[src/rtl/pipeline_hazard_ctrl_pkg.sv]
// Shared types and constants for the RV32I pipeline hazard controller:
// forwarding selects, controller states and the per-cycle pipeline control word.
package pipe_ctrl_pkg;

    localparam int unsigned REG_W = 5;
    localparam int unsigned FWD_W = 2;

    typedef logic [FWD_W-1:0] fwd_sel_t;

    localparam fwd_sel_t FWD_RF    = 2'b00;
    localparam fwd_sel_t FWD_EXMEM = 2'b10;
    localparam fwd_sel_t FWD_MEMWB = 2'b01;

    typedef enum logic [1:0] {
        RUN   = 2'd0,
        WAIT  = 2'd1,
        FAULT = 2'd2
    } ctrl_state_t;

    // Enables and flush/bubble strobes applied to the pipeline registers each cycle
    typedef struct packed {
        logic pc_en;
        logic if_id_en;
        logic id_ex_en;
        logic ex_mem_en;
        logic if_id_flush;
        logic id_ex_flush;
        logic mem_wb_bubble;
    } pipe_ctl_t;

    localparam pipe_ctl_t CTL_RUN = '{
        pc_en: 1'b1, if_id_en: 1'b1, id_ex_en: 1'b1, ex_mem_en: 1'b1,
        if_id_flush: 1'b0, id_ex_flush: 1'b0, mem_wb_bubble: 1'b0
    };

    // Whole pipeline frozen; MEM/WB gets a bubble so a held WB never writes twice
    localparam pipe_ctl_t CTL_HALT = '{
        pc_en: 1'b0, if_id_en: 1'b0, id_ex_en: 1'b0, ex_mem_en: 1'b0,
        if_id_flush: 1'b0, id_ex_flush: 1'b0, mem_wb_bubble: 1'b1
    };

    localparam pipe_ctl_t CTL_BRANCH = '{
        pc_en: 1'b1, if_id_en: 1'b1, id_ex_en: 1'b1, ex_mem_en: 1'b1,
        if_id_flush: 1'b1, id_ex_flush: 1'b1, mem_wb_bubble: 1'b0
    };

    localparam pipe_ctl_t CTL_LOAD_USE = '{
        pc_en: 1'b0, if_id_en: 1'b0, id_ex_en: 1'b1, ex_mem_en: 1'b1,
        if_id_flush: 1'b0, id_ex_flush: 1'b1, mem_wb_bubble: 1'b0
    };

    // A producer matches a consumer only on a real register; x0 never matches
    function automatic logic reg_hit(input logic [REG_W-1:0] rd, input logic [REG_W-1:0] rs);
        return (rd != '0) && (rd == rs);
    endfunction

endpackage

[src/rtl/pipeline_hazard_ctrl_if.sv]
// Datapath <-> hazard controller bundle: register indices and control bits in,
// pipeline-register enables, flushes, forwarding selects and status out.
interface pipeline_hazard_ctrl_if
    import pipe_ctrl_pkg::*;
#(
    parameter int unsigned CNT_W = 16
) ();

    logic [REG_W-1:0] id_rs1;
    logic [REG_W-1:0] id_rs2;
    logic [REG_W-1:0] ex_rs1;
    logic [REG_W-1:0] ex_rs2;
    logic [REG_W-1:0] ex_rd;
    logic             ex_MemRead;
    logic             ex_branch_taken;
    logic [REG_W-1:0] mem_rd;
    logic             mem_RegWrite;
    logic [REG_W-1:0] wb_rd;
    logic             wb_RegWrite;
    logic             mem_req;
    logic             mem_ready;

    logic             pc_en;
    logic             if_id_en;
    logic             id_ex_en;
    logic             ex_mem_en;
    logic             if_id_flush;
    logic             id_ex_flush;
    logic             mem_wb_bubble;
    fwd_sel_t         fwd_a;
    fwd_sel_t         fwd_b;
    logic             mem_fault;
    logic [CNT_W-1:0] stall_cycles;
    logic [CNT_W-1:0] flush_count;

    modport master (
        output id_rs1, id_rs2, ex_rs1, ex_rs2, ex_rd, ex_MemRead, ex_branch_taken,
               mem_rd, mem_RegWrite, wb_rd, wb_RegWrite, mem_req, mem_ready,
        input  pc_en, if_id_en, id_ex_en, ex_mem_en, if_id_flush, id_ex_flush,
               mem_wb_bubble, fwd_a, fwd_b, mem_fault, stall_cycles, flush_count
    );

    modport slave (
        input  id_rs1, id_rs2, ex_rs1, ex_rs2, ex_rd, ex_MemRead, ex_branch_taken,
               mem_rd, mem_RegWrite, wb_rd, wb_RegWrite, mem_req, mem_ready,
        output pc_en, if_id_en, id_ex_en, ex_mem_en, if_id_flush, id_ex_flush,
               mem_wb_bubble, fwd_a, fwd_b, mem_fault, stall_cycles, flush_count
    );

endinterface

[src/rtl/pipeline_hazard_ctrl_fwd_unit.sv]
// EX-stage operand forwarding select for one source register.
module fwd_unit
    import pipe_ctrl_pkg::*;
(
    input  logic [REG_W-1:0] ex_rs,
    input  logic [REG_W-1:0] mem_rd,
    input  logic             mem_reg_write,
    input  logic [REG_W-1:0] wb_rd,
    input  logic             wb_reg_write,
    output fwd_sel_t         fwd_sel_c
);

    // The younger result in EX/MEM wins over the older one in MEM/WB
    always_comb begin
        fwd_sel_c = FWD_RF;
        if (mem_reg_write && reg_hit(mem_rd, ex_rs)) begin
            fwd_sel_c = FWD_EXMEM;
        end else if (wb_reg_write && reg_hit(wb_rd, ex_rs)) begin
            fwd_sel_c = FWD_MEMWB;
        end
    end

endmodule

[src/rtl/pipeline_hazard_ctrl.sv]
// Stall/flush/forwarding controller for the 5-stage RV32I pipeline: load-use
// stalls, taken-branch flushes, data-memory wait handling with timeout fault.
module pipeline_hazard_ctrl
    import pipe_ctrl_pkg::*;
#(
    parameter int unsigned MEM_TIMEOUT = 64,
    parameter int unsigned CNT_W       = 16
) (
    input  logic                    clk,
    input  logic                    reset,
    pipeline_hazard_ctrl_if.slave   bus
);

    localparam int unsigned WAIT_W    = (MEM_TIMEOUT > 2) ? $clog2(MEM_TIMEOUT) : 1;
    localparam logic [WAIT_W-1:0] WAIT_LAST = WAIT_W'(MEM_TIMEOUT - 1);
    localparam logic [CNT_W-1:0]  CNT_MAX   = '1;

    ctrl_state_t       state;
    ctrl_state_t       state_nxt;
    logic [WAIT_W-1:0] wait_cnt;
    logic [WAIT_W-1:0] wait_nxt;
    logic [CNT_W-1:0]  stall_cnt;
    logic [CNT_W-1:0]  flush_cnt;

    logic      mem_stall_c;
    logic      load_use_c;
    logic      branch_flush_c;
    pipe_ctl_t ctl_c;
    fwd_sel_t  fwd_a_c;
    fwd_sel_t  fwd_b_c;

    assign mem_stall_c = bus.mem_req & ~bus.mem_ready;
    assign load_use_c  = bus.ex_MemRead &
                         (reg_hit(bus.ex_rd, bus.id_rs1) | reg_hit(bus.ex_rd, bus.id_rs2));

    // State and wait-counter register
    always_ff @(posedge clk or posedge reset) begin
        if (reset) begin
            state    <= RUN;
            wait_cnt <= '0;
        end else begin
            state    <= state_nxt;
            wait_cnt <= wait_nxt;
        end
    end

    // Next state plus the pipeline control word, in hazard priority order
    always_comb begin
        state_nxt      = state;
        wait_nxt       = wait_cnt;
        ctl_c          = CTL_RUN;
        branch_flush_c = 1'b0;

        unique case (state)
            RUN: begin
                wait_nxt = '0;
                if (mem_stall_c) begin
                    state_nxt = WAIT;
                end
            end
            WAIT: begin
                wait_nxt = wait_cnt + WAIT_W'(1);
                if (bus.mem_ready) begin
                    state_nxt = RUN;
                    wait_nxt  = '0;
                end else if (wait_cnt == WAIT_LAST) begin
                    state_nxt = FAULT;
                end
            end
            FAULT: begin
                state_nxt = FAULT;
            end
            default: begin
                state_nxt = RUN;
                wait_nxt  = '0;
            end
        endcase

        // A branch seen while frozen stays in EX and is flushed once released
        if (reset) begin
            ctl_c = CTL_RUN;
        end else if (state == FAULT) begin
            ctl_c = CTL_HALT;
        end else if (mem_stall_c) begin
            ctl_c = CTL_HALT;
        end else if (bus.ex_branch_taken) begin
            ctl_c          = CTL_BRANCH;
            branch_flush_c = 1'b1;
        end else if (load_use_c) begin
            ctl_c = CTL_LOAD_USE;
        end
    end

    // Saturating performance counters
    always_ff @(posedge clk or posedge reset) begin
        if (reset) begin
            stall_cnt <= '0;
            flush_cnt <= '0;
        end else begin
            if (!ctl_c.pc_en && (stall_cnt != CNT_MAX)) begin
                stall_cnt <= stall_cnt + CNT_W'(1);
            end
            if (branch_flush_c && (flush_cnt != CNT_MAX)) begin
                flush_cnt <= flush_cnt + CNT_W'(1);
            end
        end
    end

    fwd_unit u_fwd_a (
        .ex_rs         (bus.ex_rs1),
        .mem_rd        (bus.mem_rd),
        .mem_reg_write (bus.mem_RegWrite),
        .wb_rd         (bus.wb_rd),
        .wb_reg_write  (bus.wb_RegWrite),
        .fwd_sel_c     (fwd_a_c)
    );

    fwd_unit u_fwd_b (
        .ex_rs         (bus.ex_rs2),
        .mem_rd        (bus.mem_rd),
        .mem_reg_write (bus.mem_RegWrite),
        .wb_rd         (bus.wb_rd),
        .wb_reg_write  (bus.wb_RegWrite),
        .fwd_sel_c     (fwd_b_c)
    );

    assign bus.pc_en         = ctl_c.pc_en;
    assign bus.if_id_en      = ctl_c.if_id_en;
    assign bus.id_ex_en      = ctl_c.id_ex_en;
    assign bus.ex_mem_en     = ctl_c.ex_mem_en;
    assign bus.if_id_flush   = ctl_c.if_id_flush;
    assign bus.id_ex_flush   = ctl_c.id_ex_flush;
    assign bus.mem_wb_bubble = ctl_c.mem_wb_bubble;
    assign bus.fwd_a         = reset ? FWD_RF : fwd_a_c;
    assign bus.fwd_b         = reset ? FWD_RF : fwd_b_c;
    assign bus.mem_fault     = (state == FAULT);
    assign bus.stall_cycles  = stall_cnt;
    assign bus.flush_count   = flush_cnt;

endmodule

[src/flat_wrapper.sv]
// flat-port wrapper written by rule: the top's interface ports become plain ports
module pipeline_hazard_ctrl_flat import pipe_ctrl_pkg::*;
#(
    parameter int unsigned MEM_TIMEOUT = 64,
    parameter int unsigned CNT_W       = 16
)
  (clk, reset, bus_id_rs1, bus_id_rs2, bus_ex_rs1, bus_ex_rs2, bus_ex_rd, bus_ex_MemRead, bus_ex_branch_taken, bus_mem_rd, bus_mem_RegWrite, bus_wb_rd, bus_wb_RegWrite, bus_mem_req, bus_mem_ready, bus_pc_en, bus_if_id_en, bus_id_ex_en, bus_ex_mem_en, bus_if_id_flush, bus_id_ex_flush, bus_mem_wb_bubble, bus_fwd_a, bus_fwd_b, bus_mem_fault, bus_stall_cycles, bus_flush_count);
  pipeline_hazard_ctrl_if #(.CNT_W(CNT_W)) bus_i ();
  input  logic clk;
  input  logic reset;
  input wire logic [$bits(bus_i.id_rs1)-1:0] bus_id_rs1;
  input wire logic [$bits(bus_i.id_rs2)-1:0] bus_id_rs2;
  input wire logic [$bits(bus_i.ex_rs1)-1:0] bus_ex_rs1;
  input wire logic [$bits(bus_i.ex_rs2)-1:0] bus_ex_rs2;
  input wire logic [$bits(bus_i.ex_rd)-1:0] bus_ex_rd;
  input wire logic [$bits(bus_i.ex_MemRead)-1:0] bus_ex_MemRead;
  input wire logic [$bits(bus_i.ex_branch_taken)-1:0] bus_ex_branch_taken;
  input wire logic [$bits(bus_i.mem_rd)-1:0] bus_mem_rd;
  input wire logic [$bits(bus_i.mem_RegWrite)-1:0] bus_mem_RegWrite;
  input wire logic [$bits(bus_i.wb_rd)-1:0] bus_wb_rd;
  input wire logic [$bits(bus_i.wb_RegWrite)-1:0] bus_wb_RegWrite;
  input wire logic [$bits(bus_i.mem_req)-1:0] bus_mem_req;
  input wire logic [$bits(bus_i.mem_ready)-1:0] bus_mem_ready;
  output wire logic [$bits(bus_i.pc_en)-1:0] bus_pc_en;
  output wire logic [$bits(bus_i.if_id_en)-1:0] bus_if_id_en;
  output wire logic [$bits(bus_i.id_ex_en)-1:0] bus_id_ex_en;
  output wire logic [$bits(bus_i.ex_mem_en)-1:0] bus_ex_mem_en;
  output wire logic [$bits(bus_i.if_id_flush)-1:0] bus_if_id_flush;
  output wire logic [$bits(bus_i.id_ex_flush)-1:0] bus_id_ex_flush;
  output wire logic [$bits(bus_i.mem_wb_bubble)-1:0] bus_mem_wb_bubble;
  output wire logic [$bits(bus_i.fwd_a)-1:0] bus_fwd_a;
  output wire logic [$bits(bus_i.fwd_b)-1:0] bus_fwd_b;
  output wire logic [$bits(bus_i.mem_fault)-1:0] bus_mem_fault;
  output wire logic [$bits(bus_i.stall_cycles)-1:0] bus_stall_cycles;
  output wire logic [$bits(bus_i.flush_count)-1:0] bus_flush_count;
  assign bus_i.id_rs1 = bus_id_rs1;
  assign bus_i.id_rs2 = bus_id_rs2;
  assign bus_i.ex_rs1 = bus_ex_rs1;
  assign bus_i.ex_rs2 = bus_ex_rs2;
  assign bus_i.ex_rd = bus_ex_rd;
  assign bus_i.ex_MemRead = bus_ex_MemRead;
  assign bus_i.ex_branch_taken = bus_ex_branch_taken;
  assign bus_i.mem_rd = bus_mem_rd;
  assign bus_i.mem_RegWrite = bus_mem_RegWrite;
  assign bus_i.wb_rd = bus_wb_rd;
  assign bus_i.wb_RegWrite = bus_wb_RegWrite;
  assign bus_i.mem_req = bus_mem_req;
  assign bus_i.mem_ready = bus_mem_ready;
  assign bus_pc_en = bus_i.pc_en;
  assign bus_if_id_en = bus_i.if_id_en;
  assign bus_id_ex_en = bus_i.id_ex_en;
  assign bus_ex_mem_en = bus_i.ex_mem_en;
  assign bus_if_id_flush = bus_i.if_id_flush;
  assign bus_id_ex_flush = bus_i.id_ex_flush;
  assign bus_mem_wb_bubble = bus_i.mem_wb_bubble;
  assign bus_fwd_a = bus_i.fwd_a;
  assign bus_fwd_b = bus_i.fwd_b;
  assign bus_mem_fault = bus_i.mem_fault;
  assign bus_stall_cycles = bus_i.stall_cycles;
  assign bus_flush_count = bus_i.flush_count;
  pipeline_hazard_ctrl #(.MEM_TIMEOUT(MEM_TIMEOUT), .CNT_W(CNT_W)) u_core (.clk(clk), .reset(reset), .bus(bus_i));
endmodule
[config.mk]
export PLATFORM = ihp-sg13g2
export DESIGN_NAME = pipeline_hazard_ctrl_flat
export DESIGN_NICKNAME = d
export VERILOG_FILES = /design/src/rtl/pipeline_hazard_ctrl_pkg.sv /design/src/rtl/pipeline_hazard_ctrl_if.sv /design/src/rtl/pipeline_hazard_ctrl_fwd_unit.sv /design/src/rtl/pipeline_hazard_ctrl.sv /design/src/flat_wrapper.sv
export SDC_FILE = /design/constraint.sdc
export NUM_CORES = 1
export LEC_CHECK = 0
export BUFFER_PORTS_ARGS = -buffer_cell sg13g2_buf_4
export CAP_MARGIN = 20
export CORE_UTILIZATION = 45
export DETAILED_ROUTE_END_ITERATION = 16
export PLACE_DENSITY = 0.76
export SLEW_MARGIN = 20
export SYNTH_ARGS = -nofsm -noshare
export SYNTH_HDL_FRONTEND = slang
export SYNTH_SLANG_ARGS = --single-unit
[constraint.sdc]
create_clock -name clk -period 1.8 [get_ports clk]
set_input_delay 0.27 -clock clk [delete_from_list [all_inputs] [get_ports clk]]
set_output_delay 0.27 -clock clk [all_outputs]
set_load 0.02 [all_outputs]
Word-level counts from Yosys, hierarchy flattened
Cells that the tools add are included.
{"block": "op_classes", "addsub": 3, "eq_ne": 13, "mux": 21, "bitwise": 4, "reduce_logical": 18}
{"cell": "$mux 7", "count": 5}
{"cell": "$add 16x1->16 const B", "count": 2}
{"cell": "$ne 16x16->1 const B", "count": 2}
{"cell": "$eq 5x5->1", "count": 6}
{"cell": "$reduce_bool 5->1", "count": 3}
{"cell": "$mux 2", "count": 7}
{"cell": "$logic_and 1x1->1", "count": 12}
{"cell": "$pmux 6 s2", "count": 1}
{"cell": "$add 6x1->6 const B", "count": 1}
{"cell": "$eq 6x6->1 const B", "count": 1}
{"cell": "$mux 1", "count": 6}
{"cell": "$mux 6", "count": 1}
{"cell": "$pmux 2 s3", "count": 1}
{"cell": "$ne 3x2->1 const B", "count": 1}
{"cell": "$and 1x1->1", "count": 2}
{"cell": "$eq 2x1->1 const B", "count": 1}
{"cell": "$eq 2x2->1 const B", "count": 1}
{"cell": "$logic_not 2->1", "count": 1}
{"cell": "$ne 2x1->1 const B", "count": 1}
{"cell": "$reduce_and 2->1", "count": 1}
{"cell": "$logic_not 1->1", "count": 1}
{"cell": "$not 1->1", "count": 1}
{"cell": "$or 1x1->1", "count": 1}
{"block": "totals", "regBits": 40, "input_bits": 43, "output_inout_bits": 44, "elab_cells": 63}

Logic depth before layout (Yosys ltp)
{"block": "depth", "word_depth": 11, "mapped_depth": 9, "mapped_depth_nobuf": 7}

By module
A second synthesis with hierarchy kept.
{"block": "unflattened", "cells_unflattened": 238, "area_unflattened_um2": 4176.7}
{"module": "pipeline_hazard_ctrl", "n_inst": 1, "cells_per_inst": 198, "area_each_um2": 3661.4, "seq_area_each_um2": 1959.6}
{"module": "fwd_unit", "n_inst": 2, "cells_per_inst": 20, "area_each_um2": 257.6, "seq_area_each_um2": 0.0}

Worst setup path after synthesis
Ideal clock, no wire load.
{"block": "synth_path", "kind": "input-to-output", "start": "in reset", "end": "out bus_pc_en", "t_arrival_ns": 1.841, "required_ns": 1.530, "slack_ns": -0.311, "stages": 7, "n_path_buf": 3, "cell_sequence": "inv_1 > nand2_1 > o21ai_1 > buf_2 > buf_4 > inv_1 > buf_1"}
{"block": "synth_via", "elab_chain_cells": 1}
{"element": "start, declared", "line": "flat_wrapper.sv:10", "source": "input logic reset;"}
{"element": "$mux 7", "line": "pipeline_hazard_ctrl.sv:80", "source": "if (reset) begin"}
{"element": "end, declared", "line": "flat_wrapper.sv:24", "source": "output wire logic [$bits(bus_i.pc_en)-1:0] bus_pc_en;"}
Every way passes these cells.

Worst setup path in the final report
{"block": "layout_path", "start": "reg u_core.state[0]", "end": "out bus_pc_en"}
{"block": "layout_via", "elab_chain_cells": 3}
{"element": "start, declared", "line": "pipeline_hazard_ctrl.sv:18", "source": "ctrl_state_t state;"}
{"element": "start signal, assigned", "line": "pipeline_hazard_ctrl.sv:42", "source": "state <= state_nxt;"}
{"element": "$eq 2x2->1", "line": "pipeline_hazard_ctrl.sv:82", "source": "end else if (state == FAULT) begin"}
{"element": "$mux 7", "line": "pipeline_hazard_ctrl.sv:82"}
{"element": "$mux 7", "line": "pipeline_hazard_ctrl.sv:80"}
Every way passes these cells.

==> metrics.md <==
| Metric | Value |
|---|---|
| Via-to-Cell Ratio | `between 5 and 6` |
| Root Driver | `buf_4` |
| Setup Viol. Count Final | `0` |
| First-pass GRT wire length | `13,140 um` |
| Crit path capture type | `primary output` |
| Hold Path Depth | `3` |
| Clock Path Buffers | `2` |
| Ant. Diodes | `0` |
| Slew headroom | `0.8884` |
| Dominant synthesized flop cell | `dfrbpq_1` |
| Post-detailed-route count of antenna-violating nets | `0` |
| P&R area growth vs syn | `34.05%` |
| Total track usage | `0.06926` |
| WL final | `8125 um` |
| First-pass DRT Iterations | `4` |
| Setup TNS | `0 ns` |
| Status | `finished, final reports clean` |
| Vias in the first global route | `just over 2,000` |
| Syn_nets | `approximately 280` |
| Design Power | `~2.2 mW` |
| Layout Skew | `0.007367 ns` |
| WP data arrival | `1.32 ns` |
| Worst endpoint required time | `1.53 ns` |
| Cell Rows | `24` |
| Hold Buf Count CTS | `0` |
| FMAX | `between 600 and 700 MHz` |
| Synth Instances | `~230` |
| WL Metal2 | `between 4000 and 5000 um` |
| Final-report hold violation count | `0` |
| Routed len/inst | `roughly 24 um` |
| CP Class | `reg -> out` |
| LEAKAGE | `~230 nW` |
| Die H | `approximately 130 um` |
| Post-route DRC violation count | `0` |
| Length of routed Metal3 wiring | `between 3000 and 4000 um` |
| Die area | `~17,000 um2` |
| Yosys warns | `1` |
| Final design area excluding fillers | `5507 um2` |
| # Post-CTS Setup Buffers | `0` |
| Max-fanout violation count | `0` |
| Vias | `~1,800` |
| CTS tree | `done` |
| Worst-skew pair later-pin latency | `~0.22 ns` |
| Fillers | `~450` |
| GPL Wtd Cong | `about 0.55` |
| Max Slew Vio Count | `0` |
| IO Port Bufs | `86` |
| Cell variety after synth | `30` |
| Slew @ Worst Pin | `about 0.28 ns` |
| Max-Cap Viols | `0` |
| Share of post-route cells with drive strength above 1 | `0.2985` |
| Setup repair after global routing missed its margin | `no` |
| Metal4 WL | `about 91 um` |
| Post-synthesis register bit count | `40` |
| Nets | `380` |
| Min cycle time layout | `~1.6 ns` |
| Tap Cells | `0` |
| DP Wirelength | `between 6000 and 7000 um` |
| Core Region | `between 8000 and 9000 um2` |
| Sequential share of the synthesized area | `0.4770` |
| Die Wd | `around 130 um` |
| PwrDens | `398.3 nW/um2` |
| CTS Buf Count | `9` |
| Clock slew at reported path FFs | `about 0.040 ns` |
| Crit share post-route | `0.8827` |
| Clock sinks | `40` |
| Worst setup SP type | `flip-flop` |
| Largest net degree at the start of global routing | `9` |
| Boundary pin count | `between 80 and 90` |
| Initial antenna violation count | `0` |
| Initial DRC Count | `~90` |
| R2R cell count | `7` |
| Worst IR Drop VDD | `3.631 mV` |
| Most frequent cells in the layout | `buf_4, dfrbpq_1, xnor2_1, xor2_1, nand2_1` |
| Commonest non-fill, non-tap cell in the layout | `buf_4` |
| Placed Area | `between 5000 and 6000 um2` |
| Syn Area/Cell | `about 18 um2` |
| Starting Density | `0.4764` |
| Total area of sequential cells | `between 1500 and 2000 um2` |
| CTS HTree Levels | `3` |
| Hold Path Class | `in -> reg` |
| Post_cts resized | `0` |
| Multi-input gate area | `2021 um2` |
| Max Fanout on Critical Path | `8` |
| Synthesized area | `4108 um2` |
| Total gr overflow | `0` |
-- power by group --
group | switching, mW | total [mW] | internal, mW
registers | 0.0776 | 1.42 | 1.34
logic | 0.176 | 0.403 | 0.227
clock network | 0.188 | 0.372 | 0.183
-- flip-flops by register name (all words and copies together) (netlist names) --
signal	count
u_core.wait_cnt	6
u_core.state	2
u_core.bus.flush_count	16
u_core.bus.stall_cycles	16
-- final cells by class --
class / count / share of cell area
clock buffer: 9 / 0.02372
inverter: 9 / 0.009555
multi-input combinational: 178 / 0.3671
sequential: 40 / 0.3558
timing repair buffer: 99 / 0.2438
-- stage by stage --
step,instances,setup WS [ns],hold slack (ns),util
2_1_floorplan,233,0.1122,0.2624,-
3_3_place_gp,326,0.3264,0.2746,0.6235
3_5_place_dp,326,0.2633,0.2778,0.6235
4_1_cts,335,0.1830,0.2502,0.6387
5_1_grt,335,0.02257,0.2499,0.6387
6_report,335,0.2112,0.2636,0.6387
-- per-layer routing --
| metal | vias up | global-route usage | part of all wire |
|---|---|---|---|
| Metal1 | 1031 | - | - |
| Metal2 | 796 | 0.1883 | 0.58 |
| Metal3 | 12 | 0.1002 | 0.41 |
| Metal4 | 0 | 0 | 0.011 |
| Metal5 | - | 0 | 0 |
-- cells in the mapped netlist, drive strengths merged, types with 4 or more instances --
library cell	count	area share
nand3	13	0.029
dfrbpq	40	0.48
and3	7	0.022
or4	4	0.014
buf	6	0.019
xnor2	32	0.11
nor2	9	0.016
inv	9	0.012
nand2	21	0.037
nor4	6	0.019
nor3	4	0.0088
nand4	13	0.034
o21ai	13	0.029
xor2	28	0.099
and2	11	0.024
-- cell families (layout without fill, tap and decap cells) --
logic type      after synthesis  count (layout)  share of synthesized area
compound gates               18              18                    0.04107
xor+xnor                     60              60                     0.2120
buf+inv                      15             117                    0.03092
flops                        40              40                     0.4770
mux                           3               3                    0.01325
simple gates                 97              97                     0.2257
-- critical path, stage by stage, from the launching register on --
cell and delay [ns]:
dfrbpq_1 0.21, nand2b_1 0.15, inv_2 0.11, or2_1 0.11
nand2_1 0.12, o21ai_1 0.17, inv_1 0.11, buf_4 0.11
-- final timing paths --
kind                                                 start                         end  slack (ns)
worst max-delay path                       u_core.state[0]                   bus_pc_en        0.21
worst min-delay path                         bus_mem_ready             u_core.state[0]        0.26
worst max register to register  u_core.bus.stall_cycles[0]  u_core.bus.stall_cycles[2]        0.32
worst min register to register          u_core.wait_cnt[3]          u_core.wait_cnt[3]        0.29
max in group asynchronous                            reset  u_core.bus.stall_cycles[6]        0.82
min in group asynchronous                            reset             u_core.state[1]        0.31
Power figures use the tool's default switching activity.
